This run uses the IHP SG13G2 PDK with a modified .lib file. The gates' delay, capacitance and power values were changed, so the results differ from those of the original IHP SG13G2. The other PDK files (.lef, .gds, wire RC) are unchanged.

[config.mk]
export PLATFORM = ihp-sg13g2
export DESIGN_NAME = mem_arbiter
export DESIGN_NICKNAME = d
export VERILOG_FILES = /design/src/rtl/mem_arbiter.sv
export SDC_FILE = /design/constraint.sdc
export NUM_CORES = 1
export LEC_CHECK = 0
export ABC_AREA = 1
export BUFFER_PORTS_ARGS = -buffer_cell sg13g2_buf_4
export CORE_AREA = 18 18 123 126
export CTS_CLUSTER_DIAMETER = 50
export DETAILED_ROUTE_END_ITERATION = 10
export DIE_AREA = 0 0 141 144
export LIB_FILES = /design/modified/sg13g2_stdcell_typ_1p20V_25C.lib
export MAX_ROUTING_LAYER = Metal4
export PLACE_DENSITY = 0.77
export RECOVER_POWER = 100
export REMOVE_ABC_BUFFERS = 1
export SLEW_MARGIN = 20
export SYNTH_ARGS = -nofsm -noshare
export SYNTH_HDL_FRONTEND = slang
export SYNTH_SLANG_ARGS = --single-unit
[constraint.sdc]
create_clock -name clk -period 1.18 [get_ports clk]
set_input_delay 0.177 -clock clk [delete_from_list [all_inputs] [get_ports clk]]
set_output_delay 0.177 -clock clk [all_outputs]
set_load 0.05 [all_outputs]
[src/rtl/mem_arbiter.sv]
`default_nettype none
`timescale 1ns/1ps
// ============================================================================
// Module      : mem_arbiter
// Description : Two-port (instruction / data) arbiter in front of a single
//               shared memory. Round-robin between the ports when both
//               request, one transaction at a time, with a wait-cycle
//               watchdog that aborts a grant the memory never answers.
//
// Ports
//   clk, rst                  clock, asynchronous active-high reset
//   i_read, i_address         instruction port request (read only)
//   i_resp, i_rdata           instruction port completion pulse and data
//   d_read, d_write           data port requests (write wins if both high)
//   d_byte_enable             data port byte lanes ([1]=upper, [0]=lower)
//   d_address, d_wdata        data port address and write data
//   d_resp, d_rdata           data port completion pulse and data
//   err                       pulses with i_resp/d_resp on a timed-out access
//   mem_read, mem_write       shared memory strobes
//   mem_byte_enable           shared memory byte lanes
//   mem_address, mem_wdata    shared memory address and write data
//   mem_resp, mem_rdata       shared memory completion and read data
//
// Revision    : 1.0  initial release
// ============================================================================
module mem_arbiter #(
  parameter int TIMEOUT = 255
) (
  input  logic        clk,
  input  logic        rst,
  // instruction port
  input  logic        i_read,
  input  logic [15:0] i_address,
  output logic        i_resp,
  output logic [15:0] i_rdata,
  // data port
  input  logic        d_read,
  input  logic        d_write,
  input  logic [1:0]  d_byte_enable,
  input  logic [15:0] d_address,
  input  logic [15:0] d_wdata,
  output logic        d_resp,
  output logic [15:0] d_rdata,
  // status
  output logic        err,
  // shared memory
  output logic        mem_read,
  output logic        mem_write,
  output logic [1:0]  mem_byte_enable,
  output logic [15:0] mem_address,
  output logic [15:0] mem_wdata,
  input  logic        mem_resp,
  input  logic [15:0] mem_rdata
);

  // Wait counter is at least 8 bits and wide enough to hold TIMEOUT.
  localparam int CW = ($clog2(TIMEOUT + 1) > 8) ? $clog2(TIMEOUT + 1) : 8;

  // The counter is compared one step early: the cycle in which it would
  // reach TIMEOUT is the last grant cycle, so a grant lasts at most
  // TIMEOUT cycles before the abort.
  localparam logic [CW-1:0] c_timeout_last = CW'(TIMEOUT - 1);

  localparam logic [1:0] c_idle    = 2'd0;
  localparam logic [1:0] c_grant_i = 2'd1;
  localparam logic [1:0] c_grant_d = 2'd2;
  localparam logic [1:0] c_done    = 2'd3;

  logic [1:0]    r_state;
  logic [1:0]    w_state_next;
  logic          r_last_i;      // 1: the instruction port was granted last
  logic [CW-1:0] r_wait_cnt;
  logic          r_i_resp;
  logic          r_d_resp;
  logic          r_err;
  logic [15:0]   r_i_rdata;
  logic [15:0]   r_d_rdata;

  logic          w_i_req;
  logic          w_d_req;
  logic          w_timeout;
  logic          w_granted;

  assign w_i_req   = i_read;
  assign w_d_req   = d_read | d_write;
  assign w_granted = (r_state == c_grant_i) || (r_state == c_grant_d);
  assign w_timeout = w_granted && !mem_resp && (r_wait_cnt == c_timeout_last);

  // --------------------------------------------------------------------------
  // Next-state logic
  // --------------------------------------------------------------------------
  always_comb begin
    w_state_next = r_state;
    case (r_state)
      c_idle: begin
        if (w_i_req && w_d_req) begin
          // Contention: the port that did not win last time gets the bus.
          w_state_next = r_last_i ? c_grant_d : c_grant_i;
        end else if (w_i_req) begin
          w_state_next = c_grant_i;
        end else if (w_d_req) begin
          w_state_next = c_grant_d;
        end
      end
      c_grant_i, c_grant_d: begin
        if (mem_resp || w_timeout) begin
          w_state_next = c_done;
        end
      end
      // DONE is a single dead cycle: strobes low and requests ignored, so
      // the next access always starts with a fresh strobe edge.
      c_done:  w_state_next = c_idle;
      default: w_state_next = c_idle;
    endcase
  end

  // --------------------------------------------------------------------------
  // State, arbitration history, wait counter and response registers
  // --------------------------------------------------------------------------
  always_ff @(posedge clk or posedge rst) begin
    if (rst) begin
      r_state    <= c_idle;
      r_last_i   <= 1'b1;   // data port wins the first contention
      r_wait_cnt <= '0;
      r_i_resp   <= 1'b0;
      r_d_resp   <= 1'b0;
      r_err      <= 1'b0;
      r_i_rdata  <= 16'h0000;
      r_d_rdata  <= 16'h0000;
    end else begin
      r_state  <= w_state_next;
      r_i_resp <= 1'b0;
      r_d_resp <= 1'b0;
      r_err    <= 1'b0;

      case (r_state)
        c_idle: begin
          if (w_state_next == c_grant_i) begin
            r_wait_cnt <= '0;
            r_last_i   <= 1'b1;
          end else if (w_state_next == c_grant_d) begin
            r_wait_cnt <= '0;
            r_last_i   <= 1'b0;
          end
        end
        c_grant_i: begin
          if (mem_resp) begin
            r_i_rdata <= mem_rdata;
            r_i_resp  <= 1'b1;
          end else if (w_timeout) begin
            // Aborted: report completion with err, keep the old data.
            r_i_resp <= 1'b1;
            r_err    <= 1'b1;
          end else begin
            r_wait_cnt <= r_wait_cnt + 1'b1;
          end
        end
        c_grant_d: begin
          if (mem_resp) begin
            r_d_rdata <= mem_rdata;
            r_d_resp  <= 1'b1;
          end else if (w_timeout) begin
            r_d_resp <= 1'b1;
            r_err    <= 1'b1;
          end else begin
            r_wait_cnt <= r_wait_cnt + 1'b1;
          end
        end
        default: ;
      endcase
    end
  end

  // --------------------------------------------------------------------------
  // Shared memory request mux. Purely combinational from the state, so an
  // asynchronous reset drops the strobes at once, and the strobe falls on
  // the same clock edge that moves the FSM out of the grant state.
  // --------------------------------------------------------------------------
  always_comb begin
    mem_read        = 1'b0;
    mem_write       = 1'b0;
    mem_byte_enable = 2'b00;
    mem_address     = d_address;
    mem_wdata       = d_wdata;
    case (r_state)
      c_grant_i: begin
        mem_read        = i_read;
        mem_byte_enable = 2'b11;
        mem_address     = i_address;
      end
      c_grant_d: begin
        // Simultaneous read and write is treated as a write.
        mem_write       = d_write;
        mem_read        = d_read & ~d_write;
        mem_byte_enable = d_byte_enable;
      end
      default: ;
    endcase
  end

  assign i_resp  = r_i_resp;
  assign d_resp  = r_d_resp;
  assign err     = r_err;
  assign i_rdata = r_i_rdata;
  assign d_rdata = r_d_rdata;

endmodule
`default_nettype wire

[ihp-sg13g2_excerpts/config.mk]
# Some lines of ihp-sg13g2/config.mk
# The design's config.mk overrides what is set with ?=.
export DONT_USE_CELLS += \
sg13g2_lgcp_1 \
sg13g2_sighold \
sg13g2_slgcp_1 \
sg13g2_dfrbp_2
export MIN_ROUTING_LAYER    ?= Metal2
export MAX_ROUTING_LAYER    ?= Metal5
[ihp-sg13g2_excerpts/tech.lef]
# Some lines of ihp-sg13g2/lef/sg13g2_tech.lef
LAYER Metal2
  TYPE ROUTING ;
  DIRECTION VERTICAL ;
  PITCH 0.48 ;
  WIDTH 0.20 ;
END Metal2
LAYER Metal3
  TYPE ROUTING ;
  DIRECTION HORIZONTAL ;
  PITCH 0.42 ;
  WIDTH 0.20 ;
END Metal3
LAYER Metal4
  TYPE ROUTING ;
  DIRECTION VERTICAL ;
  PITCH 0.48 ;
  WIDTH 0.20 ;
END Metal4
LAYER Metal5
  TYPE ROUTING ;
  DIRECTION HORIZONTAL ;
  PITCH 0.42 ;
  WIDTH 0.20 ;
END Metal5
# Some lines of ihp-sg13g2/lef/sg13g2_stdcell.lef
SITE CoreSite
  CLASS CORE ;
  SIZE 0.48 BY 3.78 ;
END CoreSite
[ihp-sg13g2_excerpts/setRC.tcl]
# Some lines of ihp-sg13g2/setRC.tcl
# Resistance in kohm and capacitance in pF, per um of wire. Final timing uses extracted values instead.
set_layer_rc -layer Metal2 -resistance 2.53519E-03 -capacitance 1.69121E-04
set_layer_rc -layer Metal3 -resistance 1.54329E-03 -capacitance 1.82832E-04
set_layer_rc -layer Metal4 -resistance 6.31424E-04 -capacitance 1.66454E-04
set_layer_rc -layer Metal5 -resistance 6.84051E-04 -capacitance 8.57431E-05
set_wire_rc -signal -resistance 2.07259E-03 -capacitance 1.73072E-04
set_wire_rc -clock -resistance 2.48603E-03 -capacitance 1.44812E-04
[ihp-sg13g2_excerpts/modified/cells.lib]
/* Modified .lib (not the original IHP SG13G2 values) */
/* An excerpt, not the whole library; the values are the modified ones that the flow read. Cells:
   for some kinds of gate, the type with the most instances after synthesis (run 1). Some cells of
   the worst setup path after layout (run 1) are included. Some of that path's arcs have their delay
   table, with only the index points near the path's slews and loads. Where several tables fit an
   arc's edges, the slowest sets its delay; tables that set no delay on this path are left out. The
   other tables are samples, cut to their first index points. Other cells, attributes and tables are
   omitted. */
/* /design/modified/sg13g2_stdcell_typ_1p20V_25C.lib (modified) */
library (sg13g2_stdcell_typ_1p20V_25C) {
  delay_model : table_lookup;
  capacitive_load_unit (1,pf);
  leakage_power_unit : "1pW";
  time_unit : "1ns";
  voltage_unit : "1V";
  input_threshold_pct_fall : 50;
  input_threshold_pct_rise : 50;
  nom_voltage : 1.2;
  output_threshold_pct_fall : 50;
  output_threshold_pct_rise : 50;
  slew_lower_threshold_pct_fall : 20;
  slew_lower_threshold_pct_rise : 20;
  slew_upper_threshold_pct_fall : 80;
  slew_upper_threshold_pct_rise : 80;
  power_lut_template (POWER_7x7ds1) {
    variable_1 : input_transition_time;
    variable_2 : total_output_net_capacitance;
  }
  lu_table_template (TIMING_DELAY_7x7ds1) {
    variable_1 : input_net_transition;
    variable_2 : total_output_net_capacitance;
  }
  power_lut_template (passive_POWER_7x1ds1) {
    variable_1 : input_transition_time;
  }
  cell (sg13g2_a21o_1) {
    area : 12.7008;
    cell_leakage_power : 56.9866;
    pin (X) {
      direction : "output";
      function : "((A1*A2)+B1)";
      timing () {
        related_pin : "A1";
        timing_sense : positive_unate;
        timing_type : combinational;
        cell_rise (TIMING_DELAY_7x7ds1) {
          index_1 ("0.0186, 0.0966");
          index_2 ("0.001, 0.0234");
          values ( \
            "0.100961, 0.189325", \
            "0.145804, 0.234324" \
          );
        }
      }
    }
    pin (A1) {
      direction : "input";
      capacitance : 0.00198383;
    }
    pin (A2) {
      direction : "input";
      capacitance : 0.00204936;
    }
    pin (B1) {
      direction : "input";
      capacitance : 0.00192109;
    }
  }
  cell (sg13g2_buf_1) {
    area : 7.2576;
    cell_leakage_power : 43.0236;
    pin (X) {
      direction : "output";
      function : "A";
    }
    pin (A) {
      direction : "input";
      capacitance : 0.00187861;
    }
  }
  cell (sg13g2_buf_8) {
    area : 23.5872;
    pin (X) {
      direction : "output";
      function : "A";
      timing () {
        related_pin : "A";
        timing_sense : positive_unate;
        timing_type : combinational;
        cell_rise (TIMING_DELAY_7x7ds1) {
          index_1 ("0.0186, 0.0966, 0.174");
          index_2 ("0.001, 0.1872, 0.312");
          values ( \
            "0.0782186, 0.180195, 0.241609", \
            "0.13115, 0.234773, 0.295978", \
            "0.165586, 0.271958, 0.333032" \
          );
        }
      }
    }
    pin (A) {
      direction : "input";
      capacitance : 0.0071096;
    }
  }
  cell (sg13g2_dfrbpq_1) {
    area : 48.9888;
    cell_leakage_power : 199.101;
    pin (Q) {
      direction : "output";
      function : "IQ";
    }
    pin (CLK) {
      direction : "input";
      capacitance : 0.00207726;
      internal_power () {
        rise_power (passive_POWER_7x1ds1) {
          index_1 ("0.0186, 0.0966");
          values ( \
            "0.0100526, 0.00970106" \
          );
        }
      }
    }
    pin (D) {
      direction : "input";
      capacitance : 0.00106471;
    }
    pin (RESET_B) {
      direction : "input";
      capacitance : 0.00381499;
    }
    ff (IQ,IQN) {
      clear : "RESET_B'";
      clocked_on : "CLK";
      next_state : "D";
    }
  }
  cell (sg13g2_dfrbpq_2) {
    area : 50.8032;
    pin (Q) {
      direction : "output";
      function : "IQ";
      timing () {
        related_pin : "CLK";
        timing_sense : non_unate;
        timing_type : rising_edge;
        cell_fall (TIMING_DELAY_7x7ds1) {
          index_1 ("0.0186, 0.0966, 0.174");
          index_2 ("0.001, 0.0468");
          values ( \
            "0.215167, 0.295628", \
            "0.263641, 0.344009", \
            "0.296298, 0.376659" \
          );
        }
      }
    }
    pin (CLK) {
      direction : "input";
      capacitance : 0.00208429;
    }
    pin (D) {
      direction : "input";
      capacitance : 0.00106746;
    }
    pin (RESET_B) {
      direction : "input";
      capacitance : 0.00384804;
    }
    ff (IQ,IQN) {
      clear : "RESET_B'";
      clocked_on : "CLK";
      next_state : "D";
    }
  }
  cell (sg13g2_inv_1) {
    area : 5.4432;
    cell_leakage_power : 22.6812;
    pin (Y) {
      direction : "output";
      function : "!(A)";
    }
    pin (A) {
      direction : "input";
      capacitance : 0.00223661;
    }
  }
  cell (sg13g2_inv_4) {
    area : 10.8864;
    pin (Y) {
      direction : "output";
      function : "!(A)";
      timing () {
        related_pin : "A";
        timing_sense : negative_unate;
        timing_type : combinational;
        cell_rise (TIMING_DELAY_7x7ds1) {
          index_1 ("0.0186, 0.0966");
          index_2 ("0.001, 0.0936, 0.156");
          values ( \
            "0.0212217, 0.1072, 0.162326", \
            "0.0394538, 0.161066, 0.218326" \
          );
        }
      }
    }
    pin (A) {
      direction : "input";
      capacitance : 0.00875246;
    }
  }
  cell (sg13g2_mux2_1) {
    area : 18.144;
    cell_leakage_power : 86.2186;
    pin (X) {
      direction : "output";
      function : "(!S*A0)+(S*A1)";
      timing () {
        related_pin : "S";
        timing_sense : negative_unate;
        timing_type : combinational;
        when : "(A0 * !A1)";
        cell_rise (TIMING_DELAY_7x7ds1) {
          index_1 ("0.0186, 0.0966, 0.174");
          index_2 ("0.001, 0.0234, 0.039");
          values ( \
            "0.120184, 0.192196, 0.237626", \
            "0.154818, 0.226937, 0.272382", \
            "0.176356, 0.248449, 0.293811" \
          );
        }
      }
    }
    pin (A0) {
      direction : "input";
      capacitance : 0.00264152;
    }
    pin (A1) {
      direction : "input";
      capacitance : 0.00274038;
    }
    pin (S) {
      direction : "input";
      capacitance : 0.00479779;
    }
  }
  cell (sg13g2_nand2_1) {
    area : 7.2576;
    cell_leakage_power : 60.1217;
    pin (Y) {
      direction : "output";
      function : "!(A*B)";
      internal_power () {
        related_pin : "B";
        rise_power (POWER_7x7ds1) {
          index_1 ("0.0186, 0.0966, 0.174");
          index_2 ("0.001, 0.0234, 0.039");
          values ( \
            "0.00184142, 0.0019807, 0.0019574", \
            "0.00169741, 0.0018522, 0.0018571", \
            "0.00180724, 0.00179398, 0.00182901" \
          );
        }
      }
    }
    pin (A) {
      direction : "input";
      capacitance : 0.00222217;
    }
    pin (B) {
      direction : "input";
      capacitance : 0.00229315;
    }
  }
  cell (sg13g2_nand2_2) {
    area : 10.8864;
    pin (Y) {
      direction : "output";
      function : "!(A*B)";
      timing () {
        related_pin : "A";
        timing_sense : negative_unate;
        timing_type : combinational;
        cell_fall (TIMING_DELAY_7x7ds1) {
          index_1 ("0.0186, 0.0966");
          index_2 ("0.001, 0.0468, 0.078");
          values ( \
            "0.0285918, 0.132342, 0.200835", \
            "0.0501241, 0.174982, 0.244307" \
          );
        }
      }
    }
    pin (A) {
      direction : "input";
      capacitance : 0.00430555;
    }
    pin (B) {
      direction : "input";
      capacitance : 0.00439911;
    }
  }
  cell (sg13g2_nor2_1) {
    area : 7.2576;
    cell_leakage_power : 58.8757;
    pin (Y) {
      direction : "output";
      function : "!(A+B)";
      timing () {
        related_pin : "A";
        timing_sense : negative_unate;
        timing_type : combinational;
        cell_rise (TIMING_DELAY_7x7ds1) {
          index_1 ("0.0186, 0.0966");
          index_2 ("0.001, 0.0234, 0.039");
          values ( \
            "0.0411089, 0.169459, 0.257442", \
            "0.0642984, 0.199959, 0.288239" \
          );
        }
      }
    }
    pin (A) {
      direction : "input";
      capacitance : 0.00288865;
    }
    pin (B) {
      direction : "input";
      capacitance : 0.00277311;
    }
  }
  cell (sg13g2_o21ai_1) {
    area : 9.072;
    cell_leakage_power : 45.5904;
    pin (Y) {
      direction : "output";
      function : "!((A1+A2)*B1)";
      timing () {
        related_pin : "A1";
        timing_sense : negative_unate;
        timing_type : combinational;
        cell_rise (TIMING_DELAY_7x7ds1) {
          index_1 ("0.0186, 0.0966, 0.174");
          index_2 ("0.001, 0.0234, 0.039");
          values ( \
            "0.062831, 0.210209, 0.311125", \
            "0.0896274, 0.24067, 0.341852", \
            "0.107051, 0.266739, 0.368291" \
          );
        }
      }
      internal_power () {
        related_pin : "B1";
        rise_power (POWER_7x7ds1) {
          index_1 ("0.0186, 0.0966");
          index_2 ("0.001, 0.0234, 0.039");
          values ( \
            "0.00132913, 0.00173218, 0.0017262", \
            "0.00120876, 0.00154695, 0.00157753" \
          );
        }
      }
    }
    pin (A1) {
      direction : "input";
      capacitance : 0.00357384;
    }
    pin (A2) {
      direction : "input";
      capacitance : 0.00354104;
    }
    pin (B1) {
      direction : "input";
      capacitance : 0.00340221;
    }
  }
  cell (sg13g2_xnor2_1) {
    area : 14.5152;
    cell_leakage_power : 126.599;
    pin (Y) {
      direction : "output";
      function : "!(A^B)";
      timing () {
        related_pin : "A";
        timing_sense : non_unate;
        timing_type : combinational;
        cell_rise (TIMING_DELAY_7x7ds1) {
          index_1 ("0.0186, 0.0966");
          index_2 ("0.001, 0.0234");
          values ( \
            "0.0603797, 0.206921", \
            "0.090951, 0.242627" \
          );
        }
      }
    }
    pin (A) {
      direction : "input";
      capacitance : 0.00477852;
    }
    pin (B) {
      direction : "input";
      capacitance : 0.00432506;
    }
  }
}
The following results are with the modified .lib, not the original.
==> Use of the excerpt's cells after synthesis (run 1) <==
{ "synth_cell_usage": {"columns": ["lib_cell", "n", "total_area_um2"], "rows": [
  ["nand2_1", 67, 486.3],
  ["dfrbpq_1", 46, 2253.5],
  ["o21ai_1", 35, 317.5],
  ["inv_1", 23, 125.2],
  ["buf_1", 18, 130.6],
  ["mux2_1", 16, 290.3],
  ["nor2_1", 15, 108.9],
  ["nand2_2", 7, 76.2],
  ["xnor2_1", 5, 72.6],
  ["a21o_1", 2, 25.4],
  ["buf_8", 1, 23.6],
  ["inv_4", 1, 10.9],
  ["other types (11)", 35, 342.9],
  ["total", 271, 4263.8]
]} }

==> Worst setup path after layout (run 1), arc by arc <==
Extracted parasitics: loads include the wires, and delays are computed at the effective capacitance, not at the whole load.
{ "layout_path_start": {"kind": "register to output", "launch_clock_arrival_ns": 0.3228} }
{ "layout_path_arcs": {"columns": ["lib_cell", "pins", "edge_in_out", "wire_delay_in_ns", "input_transition_ns", "load_cap_pF", "cell_delay_ns", "t_out_ns"], "rows": [
  ["dfrbpq_2", "CLK->Q", "rise->fall", 0.0000, 0.0606, 0.0203, 0.2749, 0.5976],
  ["inv_4", "A->Y", "fall->rise", 0.0003, 0.0564, 0.0077, 0.0375, 0.6355],
  ["nand2_2", "A->Y", "rise->fall", 0.0001, 0.0281, 0.0169, 0.0680, 0.7035],
  ["buf_8", "A->X", "fall->fall", 0.0002, 0.0640, 0.0404, 0.1380, 0.8417],
  ["buf_16", "A->X", "fall->fall", 0.0006, 0.0433, 0.0384, 0.1140, 0.9563],
  ["mux2_1", "S->X", "fall->rise", 0.0007, 0.0331, 0.0112, 0.1592, 1.1162],
  ["buf_8", "A->X", "rise->rise", 0.0002, 0.0628, 0.0551, 0.1375, 1.2539]
]} }
{ "layout_path_end": {"arrival_time_ns": 1.2551, "required_ns": 1.0030, "setup_slack_ns": -0.2521} }

The following results are with the modified .lib, not the original.
==> flow_summary.ini, run 1 <==
[global_routing]
grt_overflow = 0
grt_start_max_net_pins = 9
grt_antenna_before_repair = 0
first_pass_grt_wire_length_um = 16240
gr-usage-all-layers_pct = 9.896
via_count_of_the_first_global_routing_pass = 2363

[critical_path]
timing.critical_path.required_ps = 1000
worst_setup_sp_type = flop
cp-end-kind = output port
crit_path_cell_trace = inv_4 > nand2_2 > buf_8 > buf_16 > mux2_1 > buf_8
worstPathArrival_ps = 1260
critical_path_peak_fanout = 6
path_class = flop to output port
cpMostUsedCell = buf_8
worst_path_largest_cell_delay_ps = 270
cpMaxStageDelayCell = dfrbpq_2

[clock_network]
worst_skew_pair.late_latency_ps = 320
cts.clk_slew.worst_paths_ps = 60
cts_buffers = 9
clock_tree.htree_level_count = 3
clock_tree_from_tritoncts = built
clk_path_buf_depth = 2
ctsRootBufferMaster = buf_4
clkSinkCount = 46

[cells_and_area]
diodes = 0
layout-drive-gt1-share_pct = 36.45
finish.cell_count_without_fillers = 428
layout-area-overhead-vs-synth_pct = 52.89
final_net_count = 500

[sta]
timing.final.ws_setup_ps = -252.1
skew_ps = 8.661
max_transition_viols_final = 0
final.min_clock_period_ps = 1432
setup_viol = 49
highest_clock_rate_mhz = 698.3
layout_worst_path_cycle_share_pct = 121.4
number_of_max_fanout_violations_in_the_final_report = 0
slew-limit-headroom_pct = 86.85
rsz0062_at_grt = yes
worstMarginPinSlew_ps = 329.6
hold_viol_final = 0
hold-worst-slack_ps = 76.80

[floorplanning]
initial_utilization_pct = 38.50
die_h_um = 144
die_w_um = 141
floorplan.io_pins = 143
placementRows = 28
fp.dieArea_um2 = 20300
floorplan.core_area_um2 = 11080
tapCellCount = 0

[yosys]
synthCells = 271
synth-seq-cells = 46
syn_area_per_cell_um2 = 15.73
synth.lib_cells_used.distinct = 23
yosys_warnings = 1
synth_most_common_cell = nand2_1
synth_top_area_share_pct = 52.85
synth_area_leader_cell = dfrbpq_1
netlist_top_cells_area = dfrbpq_1 (53%), nand2_1 (11%), o21ai_1 (7.4%), mux2_1 (6.8%), buf_1 (3.1%)
netlist_area_um2 = 4264
synth.cells.most_frequent = nand2_1 (67), dfrbpq_1 (46), o21ai_1 (35), inv_1 (23), buf_1 (18)
synth-seq-area-share_pct = 52.85
dominantRegCellSynth = dfrbpq_1

[placed_design]
gp_congestion = 0.6223
placedCellCount = 408
detailedPlacementHpwl_um = 8401
number_of_buffers_added_on_ports = 110

[run_status]
outcome = complete, but fails checks
failing_checks = setup timing

[routing]
avgRoutedWirePerCell_um = 24.54
per_cell_via_count_in_the_routed_design = 5.124
drt_iter0_markers = 71
route.vias.total = 2193
drtPass1Iterations = 4
route.antenna.remaining_nets = 0
drt_drc_violations_left = 0
drt_wl_total_um = 10510

[pwr]
pwr_density_cell_nw_per_um2 = 1097
cellLeakagePower_uw = 0.1782
pwr-share-clk_pct = 7.6
switchingPower_uw = 2705
power.share.sequential_pct = 40.4
max-vdd-ir-drop_mv = 9.427
power.switching_fraction_pct = 37.84
intPower_uw = 4444
share_comb_of_total_power_pct = 52.0

[job]
max_cap_violations = 0

[hold_path]
worstHoldPathType = primary input to flop
metrics by stage:
stage               setup WS [ps]  total power (uW)  setup TNS (ps)  area [um2]  util (%)
finish                     -252.1              7150           -6141        6519     58.86
global route               -352.0              7543          -12280        6519     58.86
CTS                        -251.6              7175           -6809        6525     58.91
detailed placement         -81.84              6303           -1305        6047     54.60
global placement           -69.71              6240          -949.4        6047     54.60
floorplan                  -224.6              4971           -8389        4064         -
cell type report:
class | count | area, um2
Clock buffer | 11 | 148.8
Fill cell | 618 | 4556
Timing Repair Buffer | 170 | 2286
Inverter | 28 | 181.4
Multi-Input combinational cell | 173 | 1646
Sequential cell | 46 | 2257
power by group through the flow:
stage / Combinational [uW] / Clock [uW] / Sequential (uW)
after floorplan: 1270 / 0 / 3700
after global placement: 3330 / 0 / 2910
after detailed placement: 3380 / 0 / 2930
after CTS: 3710 / 563 / 2900
after global routing: 3970 / 632 / 2940
final: 3720 / 544 / 2890
layout by cell type, fill, tap and decap left out, types with 3 or more instances in the layout:
| cell type | instances |
|---|---|
| buf_4 | 82 |
| nand2_1 | 65 |
| buf_1 | 48 |
| dfrbpq_1 | 44 |
| o21ai_1 | 35 |
| buf_8 | 27 |
| inv_1 | 22 |
| buf_2 | 22 |
| mux2_1 | 16 |
| nor2_1 | 14 |
| nand3_1 | 13 |
| nand2_2 | 9 |
| xnor2_1 | 5 |
| nor2_2 | 4 |
| inv_2 | 3 |
| nor2b_2 | 3 |
final timing paths:
kind	start	end	slack [ps]	cells after the start
setup / recovery	r_state[1]	mem_address[13]	-250	6
max in group asynchronous	rst	d_rdata[2]	350	3
hold reg to reg	i_rdata[2]	i_rdata[2]	350	2
setup reg to reg	r_state[1]	r_wait_cnt[0]	-210	12
hold / removal	mem_rdata[15]	d_rdata[15]	80	3
min in group asynchronous	rst	d_rdata[15]	590	3
per-layer routing:
| layer | global-route usage [%] | vias to the layer above | wire length [um] |
|---|---|---|---|
| Metal5 | - | - | 0 |
| Metal4 | 0 | 0 | 111 |
| Metal3 | 10.70 | 26 | 4334 |
| Metal2 | 18.77 | 965 | 6059 |
| Metal1 | - | 1202 | - |
cells by family (layout without fill, tap and decap cells):
family | Yosys count | after routing | share of synthesized area (%)
simple gates | 112 | 112 | 21.02
mux | 16 | 16 | 6.809
compound gates | 39 | 39 | 8.468
flops | 46 | 46 | 52.85
buf+inv | 52 | 209 | 8.809
xor+xnor | 6 | 6 | 2.043
critical path: cells and delay by family (launching register included):
family,cells,cell delay (ps)
buffers and inverters,4,430
DFF,1,270
muxes,1,160
and+or+nand+nor,1,70
sequential cells by signal, indices dropped and copies added, names as in the netlist:
signal      count
d_rdata        16
i_rdata        16
r_wait_cnt      8
r_state         2
d_resp          1
err             1
i_resp          1
r_last_i        1
timing repair:
item / 4_1_cts / 5_1_grt
resized for setup: 38 / 13
pin swaps: 0 / 3
hold endpoints to repair: 0 / 0
setup buffers: 4 / 5
hold buffers: 0 / 0
setup endpoints to repair: 54 / 46
Power figures use the tool's default switching activity.
==> run 2, diff against run 1 <==
- ABC_AREA: 1 -> 0
- ABC_CLOCK_PERIOD_IN_PS: unset -> 1180
- CORE_AREA: 18 18 123 126 -> 18 18 121 124
- DIE_AREA: 0 0 141 144 -> 0 0 139 142
- PLACE_DENSITY: 0.77 -> 0.78
The following results are with the modified .lib, not the original.
==> run 2 against run 1 <==
The run still ends with setup timing unresolved. Critical path depth rose by 1. Non-clock buffer count down 14. Area after synthesis down 2.9%. Total power up 7.7%. Sequential power up 8.0%. Register-to-register slack lost 30 ps. Routed wire length fell by 3.2%. Combinational power up 8.9%. Highest routed layer unchanged. Largest cell class is now flip-flops and latches. Sequential share of layout area rose by 2.2 points. Flip-flop and latch count did not move. Synthesized cell count shrank 25%.
==> flow_summary.ini, run 2 <==
[yosys]
synth-seq-area-share_pct = 54.45
synth-xor-area-share_pct = 0
synth_compound_area_share_pct = 6.876
syn_area_per_cell_um2 = 20.49
synth_top_area_share_pct = 54.45
netlist_area_um2 = 4139
synth_most_common_cell = mux2_1
synth.cells.most_frequent = mux2_1 (48), dfrbpq_1 (46), buf_1 (16), nor2_1 (14)
synth_comb_area_leader = multiplexers
netlist_top_cells_area = dfrbpq_1 (54%), mux2_1 (21%), buf_1 (2.8%), nor2_1 (2.5%), o21ai_1 (2.4%)
dominantRegCellSynth = dfrbpq_1
yosys_warnings = 1
synthCells = 202
synth_area_leader_cell = dfrbpq_1
yosys-mux-area-fraction_pct = 21.04
synth_simple_gate_area_share_pct = 10.22
synth-seq-cells = 46
synth.lib_cells_used.distinct = 28

[floorplanning]
floorplan.core_area_um2 = 10480
initial_utilization_pct = 39.48
die_w_um = 139
die_h_um = 142
fp.dieArea_um2 = 19740
floorplan.io_pins = 143
placementRows = 27
tapCellCount = 0

[pwr]
max-vdd-ir-drop_mv = 9.877
cellLeakagePower_uw = 0.1700
pwr_density_cell_nw_per_um2 = 1254

[global_routing]
via_count_of_the_first_global_routing_pass = 2158
grt_overflow = 0
first_pass_grt_wire_length_um = 15210
grt_start_max_net_pins = 9
gr-usage-all-layers_pct = 9.900
grt_antenna_before_repair = 0

[critical_path]
worstRegToRegCells = 7
worstPathArrival_ps = 1580
timing.critical_path.required_ps = 1340
r2r-start = r_state[1]
critical_path_peak_fanout = 6
reg2reg_to = r_wait_cnt[7]
cpMaxStageDelayCell = dfrbpq_2
worst_path_largest_cell_delay_ps = 270
regToRegSetupSlack_ps = -240
crit_path_cell_trace = nand2b_2 > buf_2 > buf_2 > a21oi_2 > buf_1 > nand3_1 > a22oi_1
worst_setup_sp_type = flop
cp-end-kind = flop
path_class = flop to flop
cpMostUsedCell = buf_2

[clock_network]
worst_skew_pair.late_latency_ps = 330
clock_tree.htree_level_count = 3
cts_buffers = 9
ctsRootBufferMaster = buf_4
clk_path_buf_depth = 2
cts.clk_slew.worst_paths_ps = 60
cts_hold_buf = 0
clock_tree_from_tritoncts = built
clkSinkCount = 46

[routing]
drt_iter0_markers = 98
drtPass1Iterations = 4
drt_drc_violations_left = 0
route.vias.total = 1978
per_cell_via_count_in_the_routed_design = 5.717
route.antenna.remaining_nets = 0
drt_wl_total_um = 10170
avgRoutedWirePerCell_um = 29.40

[placed_design]
number_of_buffers_added_on_ports = 110
gp_congestion = 0.6642
placedCellCount = 323
detailedPlacementHpwl_um = 8018

[sta]
hold_viol_final = 0
rsz0062_at_grt = yes
slew-limit-headroom_pct = 86.09
number_of_max_fanout_violations_in_the_final_report = 0
setup_viol = 28
layout_worst_path_cycle_share_pct = 120.3
hold-worst-slack_ps = 77.69
skew_ps = 5.144
final.min_clock_period_ps = 1420
worstMarginPinSlew_ps = 348.7
timing.final.ws_setup_ps = -240.0
highest_clock_rate_mhz = 704.2
max_transition_viols_final = 0

[cells_and_area]
finish.cell_count_without_fillers = 346
final_net_count = 418
layout-area-overhead-vs-synth_pct = 48.44
leading_cell_type_in_the_layout_fill_and_taps_excluded = buf_4
layout-drive-gt1-share_pct = 39.02
layout_common_cells = buf_4 (63), mux2_1 (48), buf_1 (44)
utilization_pct = 58.60
diodes = 0

[job]
max_cap_violations = 0

[hold_path]
timing.hold.worst.start = mem_rdata[15]
min_delay_path_depth = 2
worstHoldPathType = primary input to flop
worstHoldEndpoint = i_rdata[15]

[run_status]
outcome = complete, but fails checks
failing_checks = setup timing
[run 2: changes by cell type in the layout (fill, tap and decap cells not counted), sizes merged, moves of 8 or more]
cell	change
mux2	+32
o21ai	-24
nand3	-8
inv	-16
a22oi	+8
nand2	-69
buf	-14
[run 2: where the power goes]
part	switching [uW]	internal [uW]
Clock	273	260
Combinational	2270	1780
Sequential	272	2850
Total	2810	4890
[run 2: how the worst max path moves through the flow]
| stage | slack (ps) | depth (start not counted) | from | endpoint |
|---|---|---|---|---|
| 3_3_place_gp | -30 | 5 | r_state[1] | i_rdata[13] |
| 4_1_cts | -210 | 4 | r_state[1] | mem_address[14] |
| 6_report | -240 | 7 | r_state[1] | r_wait_cnt[7] |
| 5_1_grt | -320 | 7 | r_state[1] | r_wait_cnt[7] |
| 2_1_floorplan | -120 | 4 | r_state[1] | r_wait_cnt[3] |
| 3_5_place_dp | -50 | 5 | r_state[1] | i_rdata[10] |
[run 2: timing repair]
item / 4_1_cts / 5_1_grt
endpoints found under the setup margin: 42 / 63
setup buffers: 10 / 3
resized for setup: 42 / 17
endpoints found under the hold margin: 0 / 0
pin swaps: 10 / 5
[run 2: stage by stage]
step                      worst slack (ps)  power [uW]  area, um2  setup TNS (ps)
after floorplan                     -117.4        5563       3899           -4525
after global placement              -25.36        6846       5761          -126.7
after detailed placement            -51.09        6909       5761           -1107
after CTS                           -214.3        7862       6269           -4597
after global routing                -319.8        8077       6144           -9183
final                               -240.0        7701       6144           -5593
[run 2: layout make-up]
| cell class | instances | area [um2] |
|---|---|---|
| Clock buffer | 11 | 148.8 |
| Fill cell | 560 | 4340 |
| Inverter | 12 | 68.95 |
| Multi-Input combinational cell | 121 | 1595 |
| Sequential cell | 46 | 2261 |
| Timing Repair Buffer | 156 | 2070 |
[run 2: cell families (layout without fill, tap and decap cells)]
family / after synthesis / after routing
AND/OR/NAND/NOR: 46 / 46
flip-flops: 46 / 46
multiplexers: 48 / 48
buffers and inverters: 35 / 179
AO/OA/AOI/OAI: 27 / 27
[run 2: critical path, delay by kind of cell (launching register included)]
kind	cells	cell delay (ps)
AO/OA/AOI/OAI	2	290
buffers and inverters	3	450
flip-flops	1	270
AND/OR/NAND/NOR	2	230
[run 2: routing by layer]
metal   up-vias  wire, um  track usage (%)
Metal1     1019         -                -
Metal2      915      5988            19.28
Metal3       44      4000            10.19
Metal4        0       186           0.1214
Metal5        -         0                -
==> run 3, diff against run 2 <==
- ABC_CLOCK_PERIOD_IN_PS: 1180 -> 1600
- PLACE_DENSITY: 0.78 -> 0.76
- clock period: 1.18 -> 1.6 ns (I/O delays scaled with it)
The following results are with the modified .lib, not the original.
==> run 3 against run 2 <==
The run now ends clean. Clock-buffer cell count stayed put. Worst hold slack better by 71 ps. Critical endpoint is now mem_address[6]. Final area is 9.9% lower. Critical path depth is 3 lower. Critical path type is now flop to output port. Routed wire length is 5.2% lower. Clock power is 24% lower. Flip-flop and latch count stayed put. Global-route usage is 0.48 points lower. Register-to-register slack better by 460 ps.
==> flow_summary.ini, run 3 (synthesis results as in run 2) <==
[run_status]
outcome = finished clean

[critical_path]
worst_setup_sp_type = flop
cp-end-kind = output port
regToRegSetupSlack_ps = 220
path_class = flop to output port
timing.critical_path.required_ps = 1360
reg2reg_to = r_wait_cnt[3]
worstRegToRegCells = 5
r2r-start = r_state[1]
worstPathArrival_ps = 1290
critical_path_peak_fanout = 8

[floorplanning]
floorplan.io_pins = 143
placementRows = 27
die_w_um = 139
fp.dieArea_um2 = 19740
floorplan.core_area_um2 = 10480
die_h_um = 142
initial_utilization_pct = 39.48
tapCellCount = 0

[routing]
drt_wl_total_um = 9646
avgRoutedWirePerCell_um = 30.43
drt_iter0_markers = 95
per_cell_via_count_in_the_routed_design = 5.773
drt_drc_violations_left = 0
drtPass1Iterations = 4
route.vias.total = 1830
wl_metal3_um = 4114
wl_metal4_um = 27
wl_metal2_um = 5504
route.antenna.remaining_nets = 0

[pwr]
cellLeakagePower_uw = 0.1883
pwr_density_cell_nw_per_um2 = 939.3
design_power_total_uw = 5198
max-vdd-ir-drop_mv = 5.198

[global_routing]
first_pass_grt_wire_length_um = 14550
gr-usage-all-layers_pct = 9.417
grt_start_max_net_pins = 9
grt_overflow = 0
grt_antenna_before_repair = 0
via_count_of_the_first_global_routing_pass = 2052

[cells_and_area]
final.fill_count = 586
layout-area-overhead-vs-synth_pct = 33.71
multi_input_comb_area_um2 = 1579
leading_cell_type_in_the_layout_fill_and_taps_excluded = buf_4
seqCellArea_um2 = 2257
layout-drive-gt1-share_pct = 29.34
final_net_count = 389
diodes = 0
layout_common_cells = buf_4 (85), buf_1 (49), mux2_1 (48)

[clock_network]
clock_tree.htree_level_count = 3
clk_path_buf_depth = 2
clkSinkCount = 46
ctsRootBufferMaster = buf_4
clock_tree_from_tritoncts = built
cts_buffers = 9
cts_hold_buf = 0
cts.clk_slew.worst_paths_ps = 60
worst_skew_pair.late_latency_ps = 320

[sta]
rsz0062_at_grt = yes
timing.final.ws_setup_ps = 69.43
skew_ps = 8.906
hold_viol_final = 0
layout_worst_path_cycle_share_pct = 95.66
number_of_max_fanout_violations_in_the_final_report = 0
max_transition_viols_final = 0
highest_clock_rate_mhz = 653.4
final.min_clock_period_ps = 1531
slew-limit-headroom_pct = 86.07
worstMarginPinSlew_ps = 349.2
setup_viol = 0

[hold_path]
timing.hold.worst.start = mem_rdata[6]
worstHoldEndpoint = i_rdata[6]
worstHoldPathType = primary input to flop
min_delay_path_depth = 2

[job]
max_cap_violations = 0

[placed_design]
preCtsSetupSlack_ps = 212.5
detailedPlacementHpwl_um = 8149
number_of_buffers_added_on_ports = 110
gp_congestion = 0.6249
## run 3: cell type report
class | instances | share of cell area [%]
flip-flops and latches | 46 | 40.79
multi-input cells | 121 | 28.52
repair buffers | 127 | 26.79
inverters | 12 | 1.213
clock buffers | 11 | 2.689
## run 3: through the flow
stage / setup TNS, ps / instances / util [%] / hold slack (ps) / instance area (um2)
finish: 0 / 317 / 52.79 / 149.1 / 5534
global route: -96.33 / 317 / 52.79 / 119.3 / 5534
CTS: 0 / 315 / 55.11 / 139.8 / 5777
detailed placement: 0 / 304 / 53.55 / 375.4 / 5614
global placement: 0 / 304 / 53.55 / 374.3 / 5614
floorplan: 0 / 179 / - / 352.4 / 3899
## run 3: critical path, cell delays in order, from the launching register on
cell and delay, ps:
dfrbpq_2 290, nand2b_2 160, buf_4 180, mux2_1 160, buf_4 180
## run 3: how the worst max path moves through the flow
stage	from	endpoint	slack, ps	cells after the start
floorplan	rst	d_rdata[0]	280	1
global placement	r_state[0]	i_rdata[7]	280	5
detailed placement	r_state[1]	mem_address[10]	210	4
CTS	r_state[0]	mem_address[6]	2	4
global route	r_state[1]	mem_address[3]	-20	4
finish	r_state[1]	mem_address[6]	70	4
## run 3: report_power, final
group | internal [uW] | total (uW) | switching, uW
Sequential | 2100 | 2300 | 207
Combinational | 921 | 2490 | 1570
Clock | 192 | 407 | 215
## run 3: repair_timing
action	in CTS	in global routing
gates resized for setup	4	1
setup buffers	0	2
endpoints found under the setup margin	15	16
pin swaps	0	0
## run 3: routing by layer
layer   part of all wire (%)  vias up  track usage [%]
Metal5                     0        -                -
Metal4                  0.28        0                0
Metal3                    43       12            10.51
Metal2                    57      853            17.34
Metal1                     -      965                -
